### config.mk
export PLATFORM = ihp-sg13g2
export DESIGN_NAME = uart_rx_buffered
export DESIGN_NICKNAME = d
export VERILOG_FILES = /design/src/rtl/uart_pkg.sv /design/src/rtl/rx_byte_fifo.sv /design/src/rtl/uart_rx_buffered.sv
export SDC_FILE = /design/constraint.sdc
export NUM_CORES = 1
export LEC_CHECK = 0
export BUFFER_PORTS_ARGS = -buffer_cell sg13g2_buf_2
export CAP_MARGIN = 20
export CORE_ASPECT_RATIO = 0.5
export CORE_UTILIZATION = 62
export CTS_BUF_LIST = sg13g2_buf_4
export CTS_CLUSTER_SIZE = 8
export DETAILED_ROUTE_END_ITERATION = 8
export PLACE_DENSITY = 0.91
export SYNTH_ARGS = -nofsm -noshare
export SYNTH_HDL_FRONTEND = slang
export SYNTH_HIERARCHICAL = 1
export SYNTH_SLANG_ARGS = --single-unit
### constraint.sdc
create_clock -name Clk_100M -period 1.8 [get_ports Clk_100M]
set_clock_uncertainty 0.15 [all_clocks]
set_input_delay 0.27 -clock Clk_100M [delete_from_list [all_inputs] [get_ports Clk_100M]]
set_output_delay 0.27 -clock Clk_100M [all_outputs]
set_load 0.03 [all_outputs]
### src/rtl/uart_pkg.sv
// ============================================================================
//  Module      : uart_pkg
//  Description : Shared types and constants for the buffered UART receiver.
//                Defines the receive FSM state encoding, the data-bit count
//                and default bit-timing values for a 100 MHz system clock.
//  Revision    : 1.0 - initial release
// ============================================================================
`default_nettype none

package uart_pkg;

    localparam int UART_DATA_BITS = 8;

    // Default bit timing for a 100 MHz clock
    localparam int UART_CLKS_PER_BIT_100M_10K   = 10000;
    localparam int UART_DIV_WIDTH_100M_10K      = 14;
    localparam int UART_CLKS_PER_BIT_100M_115K2 = 868;
    localparam int UART_DIV_WIDTH_100M_115K2    = 10;

    typedef enum logic [2:0] {
        IDLE      = 3'd0,
        START     = 3'd1,
        DATA      = 3'd2,
        PARITY    = 3'd3,
        STOP      = 3'd4,
        WAIT_IDLE = 3'd5
    } rx_state_t;

endpackage

`default_nettype wire

### src/rtl/rx_byte_fifo.sv
// ============================================================================
//  Module      : rx_byte_fifo
//  Description : Single-clock synchronous byte FIFO, 2**DEPTH_LOG2 entries.
//                Head is read combinationally; a write into a full FIFO is
//                accepted only when a pop happens in the same cycle.
//  Revision    : 1.0 - initial release
// ============================================================================
`default_nettype none

module rx_byte_fifo
    import uart_pkg::*;
#(
    parameter int DEPTH_LOG2 = 3
) (
    input  logic                      Clk_100M,
    input  logic                      Reset,
    input  logic                      wr_en,
    input  logic [UART_DATA_BITS-1:0] wr_data,
    input  logic                      rd_en,
    output logic [UART_DATA_BITS-1:0] rd_data,
    output logic [DEPTH_LOG2:0]       count,
    output logic                      full,
    output logic                      empty
);

    localparam int c_DEPTH = 2 ** DEPTH_LOG2;

    logic [UART_DATA_BITS-1:0] r_mem [c_DEPTH];
    logic [DEPTH_LOG2-1:0]     r_wrPtr;
    logic [DEPTH_LOG2-1:0]     r_rdPtr;
    logic [DEPTH_LOG2:0]       r_count;
    logic                      w_doRead;
    logic                      w_doWrite;

    assign empty     = (r_count == '0);
    assign full      = (r_count == (DEPTH_LOG2 + 1)'(c_DEPTH));
    assign w_doRead  = rd_en && !empty;
    // A full FIFO frees a slot in the same cycle it is popped
    assign w_doWrite = wr_en && (!full || w_doRead);
    assign rd_data   = r_mem[r_rdPtr];
    assign count     = r_count;

    // Storage array; cleared on reset so the head reads 0 when empty
    always_ff @(posedge Clk_100M or negedge Reset) begin
        if (!Reset) begin
            for (int i = 0; i < c_DEPTH; i++) begin
                r_mem[i] <= '0;
            end
        end else if (w_doWrite) begin
            r_mem[r_wrPtr] <= wr_data;
        end
    end

    // Pointers wrap modulo the depth; occupancy tracks write minus read
    always_ff @(posedge Clk_100M or negedge Reset) begin
        if (!Reset) begin
            r_wrPtr <= '0;
            r_rdPtr <= '0;
            r_count <= '0;
        end else begin
            if (w_doWrite) begin
                r_wrPtr <= r_wrPtr + 1'b1;
            end
            if (w_doRead) begin
                r_rdPtr <= r_rdPtr + 1'b1;
            end
            case ({w_doWrite, w_doRead})
                2'b10:   r_count <= r_count + 1'b1;
                2'b01:   r_count <= r_count - 1'b1;
                default: r_count <= r_count;
            endcase
        end
    end

endmodule

`default_nettype wire

### src/rtl/uart_rx_buffered.sv
// ============================================================================
//  Module      : uart_rx_buffered
//  Description : UART receiver with byte FIFO and four-phase Rx_Ready/Rx_Ack
//                output handshake. Frames are sampled at mid-bit.
//                Build option: define UART_RX_PARITY_EN for 8E1 frames
//                (default build receives 8N1).
//  Revision    : 1.0 - initial release
// ============================================================================
`default_nettype none

module uart_rx_buffered
    import uart_pkg::*;
#(
    parameter int CLKS_PER_BIT = 10000,
    parameter int DIV_WIDTH    = 14,
    parameter int DEPTH_LOG2   = 3
) (
    input  logic                      Clk_100M,
    input  logic                      Reset,
    input  logic                      Rx,
    input  logic                      Rx_Ack,
    output logic [UART_DATA_BITS-1:0] Rx_Data,
    output logic                      Rx_Ready,
    output logic [DEPTH_LOG2:0]       Rx_Count,
    output logic                      Frame_Err,
    output logic                      Overflow
);

    localparam logic [DIV_WIDTH-1:0] c_HALF_BIT_LAST = DIV_WIDTH'(CLKS_PER_BIT / 2 - 1);
    localparam logic [DIV_WIDTH-1:0] c_FULL_BIT_LAST = DIV_WIDTH'(CLKS_PER_BIT - 1);
    localparam logic [2:0]           c_LAST_BIT_IDX  = 3'(UART_DATA_BITS - 1);

    logic                      r_rxMeta;
    logic                      r_rxSync;
    rx_state_t                 r_state;
    rx_state_t                 w_stateNext;
    logic [DIV_WIDTH-1:0]      r_bitCnt;
    logic [DIV_WIDTH-1:0]      w_bitCntNext;
    logic [2:0]                r_bitIdx;
    logic [2:0]                w_bitIdxNext;
    logic [UART_DATA_BITS-1:0] r_shift;
    logic [UART_DATA_BITS-1:0] w_shiftNext;
    logic                      w_parityOk;
    logic                      w_byteDone;
    logic                      w_frameErr;
    logic                      r_frameErr;
    logic                      r_ready;
    logic                      r_overflow;
    logic                      w_pop;
    logic                      w_full;
    logic                      w_empty;

`ifdef UART_RX_PARITY_EN
    logic r_parityBit;
    logic w_parityBitNext;

    // Data plus parity must carry an even number of ones
    assign w_parityOk = ~(^{r_shift, r_parityBit});
`else
    assign w_parityOk = 1'b1;
`endif

    // Two-flop synchroniser; idles high so reset does not look like a start bit
    always_ff @(posedge Clk_100M or negedge Reset) begin
        if (!Reset) begin
            r_rxMeta <= 1'b1;
            r_rxSync <= 1'b1;
        end else begin
            r_rxMeta <= Rx;
            r_rxSync <= r_rxMeta;
        end
    end

    // Receive FSM state and datapath registers
    always_ff @(posedge Clk_100M or negedge Reset) begin
        if (!Reset) begin
            r_state    <= IDLE;
            r_bitCnt   <= '0;
            r_bitIdx   <= '0;
            r_shift    <= '0;
            r_frameErr <= 1'b0;
`ifdef UART_RX_PARITY_EN
            r_parityBit <= 1'b0;
`endif
        end else begin
            r_state    <= w_stateNext;
            r_bitCnt   <= w_bitCntNext;
            r_bitIdx   <= w_bitIdxNext;
            r_shift    <= w_shiftNext;
            r_frameErr <= w_frameErr;
`ifdef UART_RX_PARITY_EN
            r_parityBit <= w_parityBitNext;
`endif
        end
    end

    // Next-state, bit timing and frame accept/reject decisions
    always_comb begin
        w_stateNext  = r_state;
        w_bitCntNext = r_bitCnt + 1'b1;
        w_bitIdxNext = r_bitIdx;
        w_shiftNext  = r_shift;
        w_byteDone   = 1'b0;
        w_frameErr   = 1'b0;
`ifdef UART_RX_PARITY_EN
        w_parityBitNext = r_parityBit;
`endif
        case (r_state)
            IDLE: begin
                w_bitCntNext = '0;
                if (!r_rxSync) begin
                    w_stateNext = START;
                end
            end
            START: begin
                // Re-check the line at mid start bit to reject glitches
                if (r_bitCnt == c_HALF_BIT_LAST) begin
                    w_bitCntNext = '0;
                    w_bitIdxNext = '0;
                    w_stateNext  = r_rxSync ? IDLE : DATA;
                end
            end
            DATA: begin
                if (r_bitCnt == c_FULL_BIT_LAST) begin
                    w_bitCntNext = '0;
                    w_shiftNext  = {r_rxSync, r_shift[UART_DATA_BITS-1:1]};
                    w_bitIdxNext = r_bitIdx + 1'b1;
                    if (r_bitIdx == c_LAST_BIT_IDX) begin
`ifdef UART_RX_PARITY_EN
                        w_stateNext = PARITY;
`else
                        w_stateNext = STOP;
`endif
                    end
                end
            end
`ifdef UART_RX_PARITY_EN
            PARITY: begin
                if (r_bitCnt == c_FULL_BIT_LAST) begin
                    w_bitCntNext    = '0;
                    w_parityBitNext = r_rxSync;
                    w_stateNext     = STOP;
                end
            end
`endif
            STOP: begin
                if (r_bitCnt == c_FULL_BIT_LAST) begin
                    w_bitCntNext = '0;
                    if (r_rxSync && w_parityOk) begin
                        w_byteDone  = 1'b1;
                        w_stateNext = IDLE;
                    end else begin
                        w_frameErr  = 1'b1;
                        w_stateNext = WAIT_IDLE;
                    end
                end
            end
            WAIT_IDLE: begin
                // A held break must not be mistaken for a new start bit
                w_bitCntNext = '0;
                if (r_rxSync) begin
                    w_stateNext = IDLE;
                end
            end
            default: begin
                w_bitCntNext = '0;
                w_stateNext  = IDLE;
            end
        endcase
    end

    rx_byte_fifo #(
        .DEPTH_LOG2 (DEPTH_LOG2)
    ) u_fifo (
        .Clk_100M (Clk_100M),
        .Reset    (Reset),
        .wr_en    (w_byteDone),
        .wr_data  (r_shift),
        .rd_en    (w_pop),
        .rd_data  (Rx_Data),
        .count    (Rx_Count),
        .full     (w_full),
        .empty    (w_empty)
    );

    assign w_pop = r_ready && Rx_Ack;

    // Four-phase handshake: raise on data with Ack low, drop on Ack
    always_ff @(posedge Clk_100M or negedge Reset) begin
        if (!Reset) begin
            r_ready <= 1'b0;
        end else if (r_ready) begin
            if (Rx_Ack) begin
                r_ready <= 1'b0;
            end
        end else if (!Rx_Ack && !w_empty) begin
            r_ready <= 1'b1;
        end
    end

    // Sticky overflow when a completed byte finds no free slot
    always_ff @(posedge Clk_100M or negedge Reset) begin
        if (!Reset) begin
            r_overflow <= 1'b0;
        end else if (w_byteDone && w_full && !w_pop) begin
            r_overflow <= 1'b1;
        end
    end

    assign Rx_Ready  = r_ready;
    assign Frame_Err = r_frameErr;
    assign Overflow  = r_overflow;

endmodule

`default_nettype wire

# == Word level (Yosys, flattened, before mapping) ==
# Index checks and enable logic that the tools add are counted.
# totals
out_inout_bits,15
word_cells,98
reg_bits,107
inputBits,4
# classes
mux,31
n_reduce_logical,20
bitwise,2
magnitude_cmp,3
addsub,6
n_eq_ne,16
# ops
cell,n
$bwmux 64,1
$mux 14,2
$pmux 14 s2,1
$mux 3,9
$bmux 8 s3,1
$demux 8 s3,1
$mux 8,3
$pmux 3 s5,1
$add 14x1->14 const B,1
$eq 14x13->1 const B,1
$eq 14x14->1 const B,1
$ne 2x2->1 const B,6
$add 3x1->3 const B,3
$eq 3x3->1 const B,3
$mux 1,9
$ge 4x4->1 const B,2
$not 3->4,2
$pmux 4 s2,1
$logic_and 1x1->1,7
$pmux 3 s2,1
$reduce_and 6->1,1
$add 4x1->4 const B,1
$eq 4x4->1 const B,1
$logic_not 1->1,4
other kinds (14),15

# == Depth between registers and ports, before layout ==
# Gate-level depths: netlist of the first run.
# depth
depth_word,7
depth_mapped,10
depth_no_buf,8

# == Hierarchy ==
# The synthesis of the first run kept the hierarchy.
# by_module_without_submodules
mod,seq_area_each_um2,area_each_um2,cells_each,n_inst
rx_byte_fifo,3625.2,6533.5,243,1
uart_rx_buffered,1616.6,2923.0,151,1

# == Least setup slack after synthesis of the first run ==
# Ideal clock, no wire load.
# synth_path
path_type,flip-flop to flip-flop
start,reg r_bitCnt[0]
end,reg u_fifo/r_mem[59] (netlist bit)
slack_ns,0.130
stages_incl_launch_ff,10
t_required_ns,1.528
t_arrival_ns,1.398
setup_ns,0.122
n_path_buf,2
period_less_slack_ns,1.670
path_cell_list,dfrbpq_1 and3_1 buf_8 and3_2 nand2_2 nor4_2 nor2b_1 and3_1 buf_2 mux2_1
# synth_via
elab_chain_cells,4
# synth_lines
item,line,text
start: declaration,uart_rx_buffered.sv:37,logic [DIV_WIDTH-1:0] r_bitCnt;
start signal: assignment,uart_rx_buffered.sv:87,r_bitCnt <= w_bitCntNext;
$eq 14x14->1,uart_rx_buffered.sv:147,if (r_bitCnt == c_FULL_BIT_LAST) begin
$mux 1,uart_rx_buffered.sv:147,
$mux 1,uart_rx_buffered.sv:108,case (r_state)
named net w_byteDone,uart_rx_buffered.sv:44,logic w_byteDone;
$logic_and 1x1->1,rx_byte_fifo.sv:39,assign w_doWrite = wr_en && (!full || w_doRead);
end signal: indexed assignment,rx_byte_fifo.sv:50,r_mem[r_wrPtr] <= wr_data;
end: declaration,rx_byte_fifo.sv:28,logic [UART_DATA_BITS-1:0] r_mem [c_DEPTH];
# The timed path passes the listed nets, and every way through them passes these cells.
# A chain may end at the register's enable or synchronous reset.

# == Final worst setup path of the first run ==
# layout_path
start,reg u_fifo.r_rdPtr[0]
end,out Rx_Data[5]
# layout_via
elab_chain_cells,4
# layout_lines
item,line,text
start: declaration,rx_byte_fifo.sv:30,logic [DEPTH_LOG2-1:0] r_rdPtr;
start signal: assignment,rx_byte_fifo.sv:65,r_rdPtr <= r_rdPtr + 1'b1;
$not 3->4 (not written as such),rx_byte_fifo.sv:40,assign rd_data = r_mem[r_rdPtr];
$bmux 8 s3,rx_byte_fifo.sv:40,
$mux 8 (not written as such) (2 in a row),rx_byte_fifo.sv:40,
end: declaration,uart_rx_buffered.sv:22,"output logic [UART_DATA_BITS-1:0] Rx_Data,"
# Every way passes these cells. The select of a mux whose other input is x is not followed.

==> qor.yml, run 1 <==
status:
  run_status: "finished, violations left"
  violations: "fanout limit"
final_layout:
  diodes: 0
  layout_commonest_cell: "dfrbpq_1"
  area_delta_synth_final_pct: 5.31
  layout_common_cells: "dfrbpq_1 (107), mux2_1 (77), buf_1 (45), buf_2 (28), buf_4 (24)"
  drive_gt1_share_pct: 13.3
  fin_cells: 472
  nets: 473
min_path:
  min_path_type: "reg2reg"
synthesis:
  synth_comb_area_leader: "multiplexers"
  syn-instance-count: 394
  synth_area_sq_um: 9460
  synth.area.mux_share_pct: 21.9
  ys_ff_latch: 107
  syn_nets: 398
  ys_seq_area_share_pct: 55.4
  yosys.area_share.xor_xnor_pct: 3.38
  synth_compound_area_share_pct: 3.38
  yosys_warnings: 4
  synth-simple-area-share_pct: 10.1
  yosysUniqueCellTypes: 35
  avgSynthCellArea_sq_um: 24.0
floorplanning:
  start_util_pct: 65.3
  die_area_sq_um: 25600
  ios: 19
  die_h_um: 122
  row_count: 22
  nWellTaps: 0
  die_w_um: 210
  core_area_sq_um: 14500
clocking:
  cts_setup_buffers: 0
  numCtsBuffers: 17
  clk_path_buf_depth: 2
  clockRootBuffer: "buf_4"
  clk_pin_slew_ns: 0.05
  clkLatencyLatePin_ns: 0.30
  cts.sinks: 107
  cts_tree: "done"
  cts_max_level: 4
placed_design:
  hpwl_um: 9570
  io_buffers: 18
  place_ws_ns: -0.0429
  dp_cells: 448
  gp_congestion: 0.474
setup_path:
  cp.arrival_ns: 1.28
  crit_fanout: 7
  critical_path_required_ns: 1.38
  worst_setup_path_end_kind: "primary output"
  cp-start-kind: "register"
  crit_type: "reg2out"
power:
  p_leak_uw: 0.354
  peakVddDrop_mv: 4.08
  p_per_area_nw_per_um2: 437
routing:
  wl_um: 14100
  vias_per_cell: 7.00
  final_antenna_net_count: 0
  drt_iter0_drc: 230
  vias: 3305
  firstDrtPassIters: 4
  wl_per_cell_um: 29.8
  wl_metal3_um: 6060
  drc_errors: 0
  wl_metal2_um: 7380
  routed-wl-metal4_um: 609
timing:
  fmax_ghz: 0.589
  fin_crit_ns: 1.70
  drv_slew: 0
  slew_headroom_pct: 88.5
  drv_fanout: 1
  worst_slack_ns: 0.103
  rsz0062_at_grt: "true"
  worst_slew_pin_slew_ns: 0.288
  tns_ns: 0
  setup_viol: 0
  hold_violations: 0
  period_share_pct: 94.3
grt:
  grt_pass1_wl_um: 22300
  grt_use_total_pct: 7.80
  first_global_vias: 3283
  antenna_found_initial: 0
  grt_overflow: 0
  grt_max_degree: 17
job:
  max_cap_viol_count: 0
[cell families (layout without fill, tap and decap cells)]
kind of cell	Yosys count	after routing
AO/OA/AOI/OAI	32	32
XOR/XNOR	22	22
buffers and inverters	38	116
flip-flops	107	107
multiplexers	96	96
AND/OR/NAND/NOR	99	99
[cell usage after synthesis]
cell        n  area (sq um)
a21o_1      3          38.1
a21oi_1     8          72.6
a221oi_1    2          29.0
a22oi_1     4          43.4
and2_1      6          54.4
and3_1      4          50.8
and3_2      1          12.7
and4_1      2          29.0
buf_1       4          29.0
buf_16      4           181
buf_2       5          45.4
buf_4       8           116
buf_8       5           118
dfrbpq_1  107          5240
inv_1      12          65.3
mux2_1     77          1400
mux2_2      3          59.9
mux4_1     16           610
nand2_1    13          94.3
nand2_2     1          10.9
nand2b_1    5          45.4
nand3_1    11          99.8
nand3b_1    3          38.1
nand4_1    10           109
nor2_1     19           138
nor2b_1     9          81.6
nor2b_2     1          12.7
nor3_1      6          54.4
nor3_2      1          16.3
nor4_1      3          32.7
nor4_2      3          65.3
o21ai_1    15           136
or2_1       1          9.07
xnor2_1    11           160
xor2_1     11           160
[what timing repair did]
item	in CTS	in global routing
endpoints found under the hold margin	2	0
gates resized for setup	1	8
pin swaps	0	1
setup endpoints to repair	1	48
hold buffers	2	0
[through the flow]
| stage | utilization, % | instance area, sq um | power [uW] | hold WS (ns) |
|---|---|---|---|---|
| 4_1_cts | 68.5 | 9930 | 4360 | 0.0577 |
| 6_report | 68.7 | 9960 | 4350 | 0.0534 |
| 5_1_grt | 68.7 | 9960 | 4480 | 0.0674 |
| 2_1_floorplan | - | 9460 | 3490 | 0.0336 |
| 3_3_place_gp | 66.4 | 9620 | 3550 | 0.0428 |
| 3_5_place_dp | 66.4 | 9620 | 3560 | 0.0431 |
[worst max-delay path, stage by stage, from the launching register on]
cell      delay, ns
dfrbpq_1       0.25
buf_2          0.21
mux4_1         0.28
mux2_1         0.13
buf_2          0.12
[where the power goes]
part / total, uW / internal, uW / switching [uW]
Sequential: 3300 / 3270 / 29.3
Combinational: 212 / 76.4 / 135
Clock: 840 / 354 / 486
Total: 4350 / 3700 / 651
[final timing paths]
kind                                               start                     endpoint  slack (ns)  depth (start not counted)
setup / recovery           u_fifo/r_rdPtr[0]$_DFFE_PN0P_                   Rx_Data[5]        0.10                          4
hold / removal                        r_rxMeta$_DFF_PN1_           r_rxSync$_DFF_PN1_        0.05                          0
max in group asynchronous                          Reset          Frame_Err$_DFF_PN0_        0.89                          3
hold reg to reg                       r_rxMeta$_DFF_PN1_           r_rxSync$_DFF_PN1_        0.05                          0
min in group asynchronous                          Reset           Rx_Ready$_DFF_PN0_        0.10                          1
setup reg to reg                   r_bitCnt[5]$_DFF_PN0_  u_fifo/count[2]$_DFFE_PN0P_        0.11                         11
[per-layer routing]
| layer | GRT usage [%] | part of all wire, % |
|---|---|---|
| Metal2 | 21.1 | 53 |
| Metal3 | 11.6 | 43 |
| Metal4 | 0 | 4.3 |
| Metal5 | 0 | 0 |
[sequential cells by signal, indices dropped and copies added, names as in the netlist]
signal / flops
r_state: 3
u_fifo/r_rdPtr: 3
r_rxMeta: 1
r_bitIdx: 3
r_bitCnt: 14
Frame_Err: 1
Overflow: 1
r_shift: 8
u_fifo/r_mem: 64
u_fifo/count: 4
Rx_Ready: 1
r_rxSync: 1
u_fifo/r_wrPtr: 3
[final cells by class]
type | count | area (sq um)
clock buffers | 17 | 247
clock inverters | 5 | 27.2
fillers | 581 | 4530
inverters | 12 | 65.3
multi-input cells | 249 | 3660
flip-flops and latches | 107 | 5240
repair buffers | 82 | 715
No activity file was read; power rests on OpenSTA's default activity.
==> inputs of run 2 (changes only) <==
--- a/config.mk
+++ b/config.mk
@@ -13,6 +13,7 @@
 export CTS_CLUSTER_SIZE = 8
 export DETAILED_ROUTE_END_ITERATION = 8
 export PLACE_DENSITY = 0.91
+export RECOVER_POWER = 50
 export SYNTH_ARGS = -nofsm -noshare
 export SYNTH_HDL_FRONTEND = slang
 export SYNTH_HIERARCHICAL = 1
==> run 2 against run 1 <==
Compared with the run above:
- critical path depth is the same
- clock power is essentially flat
- sequential power barely moved
- maximum frequency fell by 0.35%
- flip-flop and latch count unchanged
- the flow still finishes with violations (fanout limit)
- critical path type unchanged
- global-route usage stayed put
- power is essentially flat
- utilization hardly changed
- register-to-register slack barely moved
- worst setup slack worse by 0.0059 ns
- highest routed layer unchanged
- count of clock-buffer cells in the layout unchanged
==> qor.yml, run 2 (synthesized netlist as in run 1, its figures left out) <==
timing:
  slew_headroom_pct: 88.5  # about the same
  drv_slew: 0  # unchanged
  period_share_pct: 94.6  # was 94.3%
  fmax_ghz: 0.587  # was 0.589 GHz
  setup_viol: 0  # unchanged
  hold_violations: 0  # unchanged
  drv_fanout: 1  # unchanged
  worst_slew_pin_slew_ns: 0.288  # about the same
  rsz0062_at_grt: "true"  # unchanged
  worst_slack_ns: 0.0966  # was 0.103 ns
  tns_ns: 0  # unchanged
  fin_crit_ns: 1.70  # about the same
  hold_ws_ns: 0.0534  # about the same
clocking:
  cts_tree: "done"  # unchanged
  clockRootBuffer: "buf_4"  # unchanged
  clk_path_buf_depth: 2  # unchanged
  clk_pin_slew_ns: 0.05  # about the same
  numCtsBuffers: 17  # unchanged
  clkLatencyLatePin_ns: 0.30  # about the same
  cts.sinks: 107  # unchanged
  cts_max_level: 4  # unchanged
floorplanning:
  die_h_um: 122  # unchanged
  nWellTaps: 0  # unchanged
  row_count: 22  # unchanged
  ios: 19  # unchanged
  die_area_sq_um: 25600  # unchanged
  die_w_um: 210  # unchanged
  start_util_pct: 65.3  # unchanged
  core_area_sq_um: 14500  # unchanged
status:
  violations: "fanout limit"  # unchanged
  run_status: "finished, violations left"  # unchanged
final_layout:
  drive_gt1_share_pct: 12.9  # was 13.3%
  diodes: 0  # unchanged
  nets: 473  # unchanged
  nFillCells: 581  # unchanged
  fin_area_sq_um: 9960  # about the same
  multi_input_area_sq_um: 3660  # unchanged
  register_area_sq_um: 5240  # unchanged
  layout_common_cells: "dfrbpq_1 (107), mux2_1 (77), buf_1 (47), buf_2 (26), buf_4 (24)"  # was dfrbpq_1 (107), mux2_1 (77), buf_1 (45), buf_2 (28), buf_4 (24)
  area_delta_synth_final_pct: 5.28  # was 5.31%
  largest-register: "u_fifo/r_mem"  # unchanged
  largest_reg_flops: 64  # unchanged
  largest_registers: "u_fifo/r_mem (64), r_bitCnt (14), r_shift (8)"  # unchanged
  layout_commonest_cell: "dfrbpq_1"  # unchanged
routing:
  wl_per_cell_um: 29.8  # about the same
  vias: 3303  # was 3305
  drc_errors: 0  # unchanged
  vias_per_cell: 7.00  # about the same
  wl_um: 14100  # about the same
  firstDrtPassIters: 4  # unchanged
  final_antenna_net_count: 0  # unchanged
  drt_iter0_drc: 242  # was 230
placed_design:
  place_area_sq_um: 9620  # unchanged
  io_buffers: 18  # unchanged
  place_ws_ns: -0.0429  # unchanged
  hpwl_um: 9570  # unchanged
  gp_congestion: 0.474  # unchanged
job:
  max_cap_viol_count: 0  # unchanged
grt:
  grt_use_total_pct: 7.80  # unchanged
  grt_overflow: 0  # unchanged
  grt_pass1_wl_um: 22300  # unchanged
  antenna_found_initial: 0  # unchanged
  grt_max_degree: 17  # unchanged
  first_global_vias: 3283  # unchanged
power:
  peakVddDrop_mv: 4.06  # was 4.08 mV
  p_leak_uw: 0.354  # about the same
  p_per_area_nw_per_um2: 437  # about the same
setup_path:
  worst_setup_path_end_kind: "primary output"  # unchanged
  crit_type: "reg2out"  # unchanged
  crit_fanout: 7  # unchanged
  cp.arrival_ns: 1.28  # about the same
  rrSetupSlack_ns: 0.11  # about the same
  cp-start-kind: "register"  # unchanged
  critical_path_required_ns: 1.38  # about the same
min_path:
  min_path_type: "reg2reg"  # unchanged
[run 2: cell types whose count changed in the layout (fill, tap and decap cells not counted)]
cell	delta
buf_2	-2
buf_1	+2
[run 2: layout make-up]
class,instances,share of cell area [%]
Sequential cell,107,52.7
Multi-Input combinational cell,249,36.8
Inverter,12,0.656
Clock buffer,17,2.48
Timing Repair Buffer,82,7.14
Clock inverter,5,0.273
[run 2: power breakdown]
group | internal [uW] | switching (uW) | total [uW]
clock network | 354 | 485 | 840
registers | 3270 | 29.3 | 3300
logic | 75.9 | 135 | 211
[run 2: routing by layer]
layer   wire length (um)  track usage (%)  part of all wire, %
Metal4               658                0                  4.7
Metal3              6040             11.6                   43
Metal2              7350             21.1                   52
Metal5                 0                0                    0
[run 2: worst max-delay path, cell delays in order (launching register included)]
cell and delay, ns:
dfrbpq_1 0.25, buf_2 0.21, mux4_1 0.28, mux2_1 0.13, buf_2 0.12
[run 2: worst paths after layout]
| kind | from | endpoint | cells past startpoint |
|---|---|---|---|
| max | u_fifo/r_rdPtr[0]$_DFFE_PN0P_ | Rx_Data[5] | 4 |
| min | r_rxMeta$_DFF_PN1_ | r_rxSync$_DFF_PN1_ | 0 |
| max reg2reg | r_bitCnt[5]$_DFF_PN0_ | u_fifo/count[2]$_DFFE_PN0P_ | 11 |
| min reg2reg | r_rxMeta$_DFF_PN1_ | r_rxSync$_DFF_PN1_ | 0 |
| max in group asynchronous | Reset | u_fifo/r_mem[9]$_DFFE_PN0P_ | 3 |
| min in group asynchronous | Reset | Rx_Ready$_DFF_PN0_ | 1 |
[run 2: per-stage QoR]
step                utilization (%)  cells  total power (uW)
detailed placement             66.4    448              3560
floorplan                         -    394              3490
CTS                            68.5    472              4360
global placement               66.4    448              3550
finish                         68.7    472              4350
global route                   68.7    472              4480
[run 2: repair_timing]
action | 4_1_cts | 5_1_grt
resized for setup | 1 | 8
endpoints found under the hold margin | 2 | 0
hold buffers | 2 | 0
pin swaps | 0 | 1
endpoints found under the setup margin | 1 | 48
setup buffers | 0 | 0
==> inputs of run 3 (changes only) <==
--- a/config.mk
+++ b/config.mk
@@ -5,9 +5,10 @@
 export SDC_FILE = /design/constraint.sdc
 export NUM_CORES = 1
 export LEC_CHECK = 0
+export ABC_AREA = 1
 export BUFFER_PORTS_ARGS = -buffer_cell sg13g2_buf_2
 export CAP_MARGIN = 20
-export CORE_ASPECT_RATIO = 0.5
+export CORE_ASPECT_RATIO = 2
 export CORE_UTILIZATION = 62
 export CTS_BUF_LIST = sg13g2_buf_4
 export CTS_CLUSTER_SIZE = 8
==> run 3 against run 2 <==
Compared with the run above:
- flip-flop and latch count unchanged
- power up 24%
- the flow finishes with violations (fanout limit, setup timing)
- largest cell class unchanged
- clock power up 2%
- die area down 1.2%
- synthesized area down 1.5%
- maximum frequency down 7.8%
- routed wire length up 28%
- non-clock buffer count up 27
- final cell count up 43%
- first-iteration DRC count up 44%
- largest power group unchanged
- sequential share of layout area down 2.3 points
==> qor.yml, run 3 <==
setup_path:
  cp_slowest_cell: "dfrbpq_2"  # was mux4_1
  worst_setup_path_end_kind: "register"  # was primary output
  cp.arrival_ns: 1.86  # was 1.28 ns
  reg2reg_depth: 13  # was 11
  crit_type: "reg2reg"  # was reg2out
  rrSetupSlack_ns: -0.05  # was 0.11 ns
  cpMostUsedCell: "nand2_2"  # was buf_2
  worstPathCellList: "inv_4 -> nand4_1 -> nor4_2 -> nand2_2 -> nor4_2 -> nand2_2 -> inv_4 -> nand2_2 -> buf_1 -> nor3_2 -> buf_8 -> nand2_2 -> o21ai_1"  # was buf_2 -> mux4_1 -> mux2_1 -> buf_2
  slowest_delay_ns: 0.21  # was 0.28 ns
  cp-start-kind: "register"  # unchanged
  crit_fanout: 8  # was 7
  critical_path_required_ns: 1.81  # was 1.38 ns
routing:
  wl_per_cell_um: 26.7  # was 29.8 um
  vias: 4601  # was 3303
  wl_metal2_um: 9580  # was 7350 um
  wl_um: 18000  # was 14100 um
  drt_iter0_drc: 349  # was 242
  firstDrtPassIters: 4  # unchanged
  drc_errors: 0  # unchanged
  wl_metal3_um: 6100  # was 6040 um
  routed-wl-metal4_um: 2300  # was 658 um
  final_antenna_net_count: 0  # unchanged
  vias_per_cell: 6.82  # was 7.00
synthesis:
  ys_ff_latch: 107  # unchanged
  synthTopCellsByArea: "dfrbpq_1 (56%), o21ai_1 (7.5%), nand2_1 (7.0%)"  # was dfrbpq_1 (55%), mux2_1 (15%), mux4_1 (6.4%)
  yosys.area.top_type: "dfrbpq_1"  # unchanged
  synth_area_sq_um: 9320  # was 9460 sq um
  yosys_warnings: 4  # unchanged
  synth_common_cells: "dfrbpq_1 (107), inv_1 (92), nand2_1 (90)"  # was dfrbpq_1 (107), mux2_1 (77), nor2_1 (19)
  avgSynthCellArea_sq_um: 16.6  # was 24.0 sq um
  yosysMostFrequentCell: "dfrbpq_1"  # unchanged
  synth_ff_type: "dfrbpq_1"  # unchanged
  syn_nets: 565  # was 398
  synth_top_area_share_pct: 56.3  # was 55.4%
  yosysUniqueCellTypes: 31  # was 35
  syn-instance-count: 561  # was 394
  ys_seq_area_share_pct: 56.3  # was 55.4%
final_layout:
  largest_reg_flops: 64  # unchanged
  area_delta_synth_final_pct: 12.1  # was 5.28%
  largest_registers: "u_fifo/r_mem (64), r_bitCnt (14), r_shift (8)"  # unchanged
  nets: 676  # was 473
  drive_gt1_share_pct: 17.5  # was 12.9%
  diodes: 0  # unchanged
  layout_common_cells: "dfrbpq_1 (100), inv_1 (95), nand2_1 (81), o21ai_1 (77), buf_1 (61)"  # was dfrbpq_1 (107), mux2_1 (77), buf_1 (47), buf_2 (26), buf_4 (24)
  layout_commonest_cell: "dfrbpq_1"  # unchanged
  fin_cells: 675  # was 472
  largest-register: "u_fifo/r_mem"  # unchanged
placed_design:
  dp_cells: 634  # was 448
  gp_congestion: 0.475  # was 0.474
  io_buffers: 18  # unchanged
  hpwl_um: 13000  # was 9570 um
status:
  run_status: "finished, violations left"  # unchanged
  violations: "fanout limit, setup timing"  # was fanout limit
power:
  p_per_area_nw_per_um2: 518  # was 437 nW/um^2
  peakVddDrop_mv: 3.70  # was 4.06 mV
  total_power_uw: 5410  # was 4350 uW
  p_leak_uw: 0.337  # was 0.354 uW
clocking:
  cts_tree: "done"  # unchanged
  clkLatencyLatePin_ns: 0.31  # was 0.30 ns
  cts_max_level: 4  # unchanged
  clk_pin_slew_ns: 0.05  # about the same
  clockRootBuffer: "buf_4"  # unchanged
  cts.sinks: 107  # unchanged
  clk_path_buf_depth: 2  # unchanged
  numCtsBuffers: 17  # unchanged
floorplanning:
  row_count: 45  # was 22
  die_h_um: 208  # was 122 um
  core_area_sq_um: 14700  # was 14500 sq um
  nWellTaps: 0  # unchanged
  ios: 19  # unchanged
  die_w_um: 122  # was 210 um
  start_util_pct: 63.4  # was 65.3%
  die_area_sq_um: 25300  # was 25600 sq um
grt:
  grt_pass1_wl_um: 26200  # was 22300 um
  grt_overflow: 0  # unchanged
  grt_use_total_pct: 9.30  # was 7.80%
  first_global_vias: 4106  # was 3283
  antenna_found_initial: 0  # unchanged
  grt_max_degree: 17  # unchanged
timing:
  hold_violations: 0  # unchanged
  setup_viol: 6  # was 0
  slew_headroom_pct: 88.1  # was 88.5%
  worst_slew_pin_slew_ns: 0.299  # was 0.288 ns
  drv_fanout: 1  # unchanged
  rsz0062_at_grt: "true"  # unchanged
  drv_slew: 0  # unchanged
  fin_crit_ns: 1.85  # was 1.70 ns
  fmax_ghz: 0.541  # was 0.587 GHz
  period_share_pct: 103  # was 94.6%
  worst_slack_ns: -0.0479  # was 0.0966 ns
min_path:
  min_path_cells: 0  # unchanged
  min_path_type: "reg2reg"  # unchanged
job:
  max_cap_viol_count: 0  # unchanged
run 3: cells by family (layout without fill, tap and decap cells):
kind of cell / Yosys count / count (layout) / synth area share, %
and+or+nand+nor: 187 / 187 / 17.4
AOI/OAI and AO/OA: 127 / 127 / 13.1
buffers and inverters: 113 / 227 / 8.30
DFF: 107 / 107 / 56.3
muxes: 17 / 17 / 3.31
xor gates and xnor gates: 10 / 10 / 1.56
run 3: worst paths after layout:
check,startpoint,end
setup / recovery,r_bitCnt[11]$_DFF_PN0_,u_fifo/r_mem[24]$_DFFE_PN0P_
hold / removal,r_rxMeta$_DFF_PN1_,r_rxSync$_DFF_PN1_
setup reg to reg,r_bitCnt[11]$_DFF_PN0_,u_fifo/r_mem[24]$_DFFE_PN0P_
hold reg to reg,r_rxMeta$_DFF_PN1_,r_rxSync$_DFF_PN1_
max in group asynchronous,Reset,u_fifo/r_mem[41]$_DFFE_PN0P_
min in group asynchronous,Reset,u_fifo/count[1]$_DFFE_PN0P_
run 3: worst max-delay path, delay by kind of cell (launching register included):
kind            cells  cell delay (ns)
compound gates      1             0.07
simple gates        8             0.94
flops               1             0.21
buf+inv             4             0.32
run 3: where the power goes:
group | total [uW] | switching (uW) | internal (uW)
Sequential | 3290 | 104 | 3190
Clock | 853 | 499 | 354
Combinational | 1270 | 841 | 425
run 3: stage by stage:
| stage | instance area [sq um] | setup WS (ns) | utilization [%] | setup TNS (ns) | hold WS [ns] |
|---|---|---|---|---|---|
| after floorplan | 9320 | 0.101 | - | 0 | 0.0336 |
| after global placement | 9780 | 0.0430 | 66.6 | 0 | 0.0381 |
| after detailed placement | 9780 | -0.00877 | 66.6 | -0.00877 | 0.0442 |
| after CTS | 10100 | 0.00190 | 68.8 | 0 | 0.0261 |
| after global routing | 10400 | -0.133 | 71.0 | -2.79 | 0.0632 |
| final | 10400 | -0.0479 | 71.0 | -0.110 | 0.0551 |
run 3: layer usage:
metal | global-route usage [%] | vias to the layer above | share of wire, %
Metal2 | 25.8 | 2146 | 53
Metal4 | 1.23 | 7 | 13
Metal5 | 0 | - | 0.12
Metal3 | 11.7 | 307 | 34
Metal1 | - | 2141 | -
run 3: final cells by class:
cell class / count / area, sq um
clock buffers: 17 / 247
clock inverters: 5 / 27.2
fillers: 614 / 4250
inverters: 96 / 548
multi-input cells: 341 / 3360
flip-flops and latches: 107 / 5250
repair buffers: 109 / 1000
run 3: repair_timing:
item | in CTS | in global routing
setup endpoints to repair | 12 | 76
pin swaps | 1 | 8
setup buffers | 1 | 16
endpoints found under the hold margin | 2 | 0
resized for setup | 8 | 49
hold buffers | 2 | 0
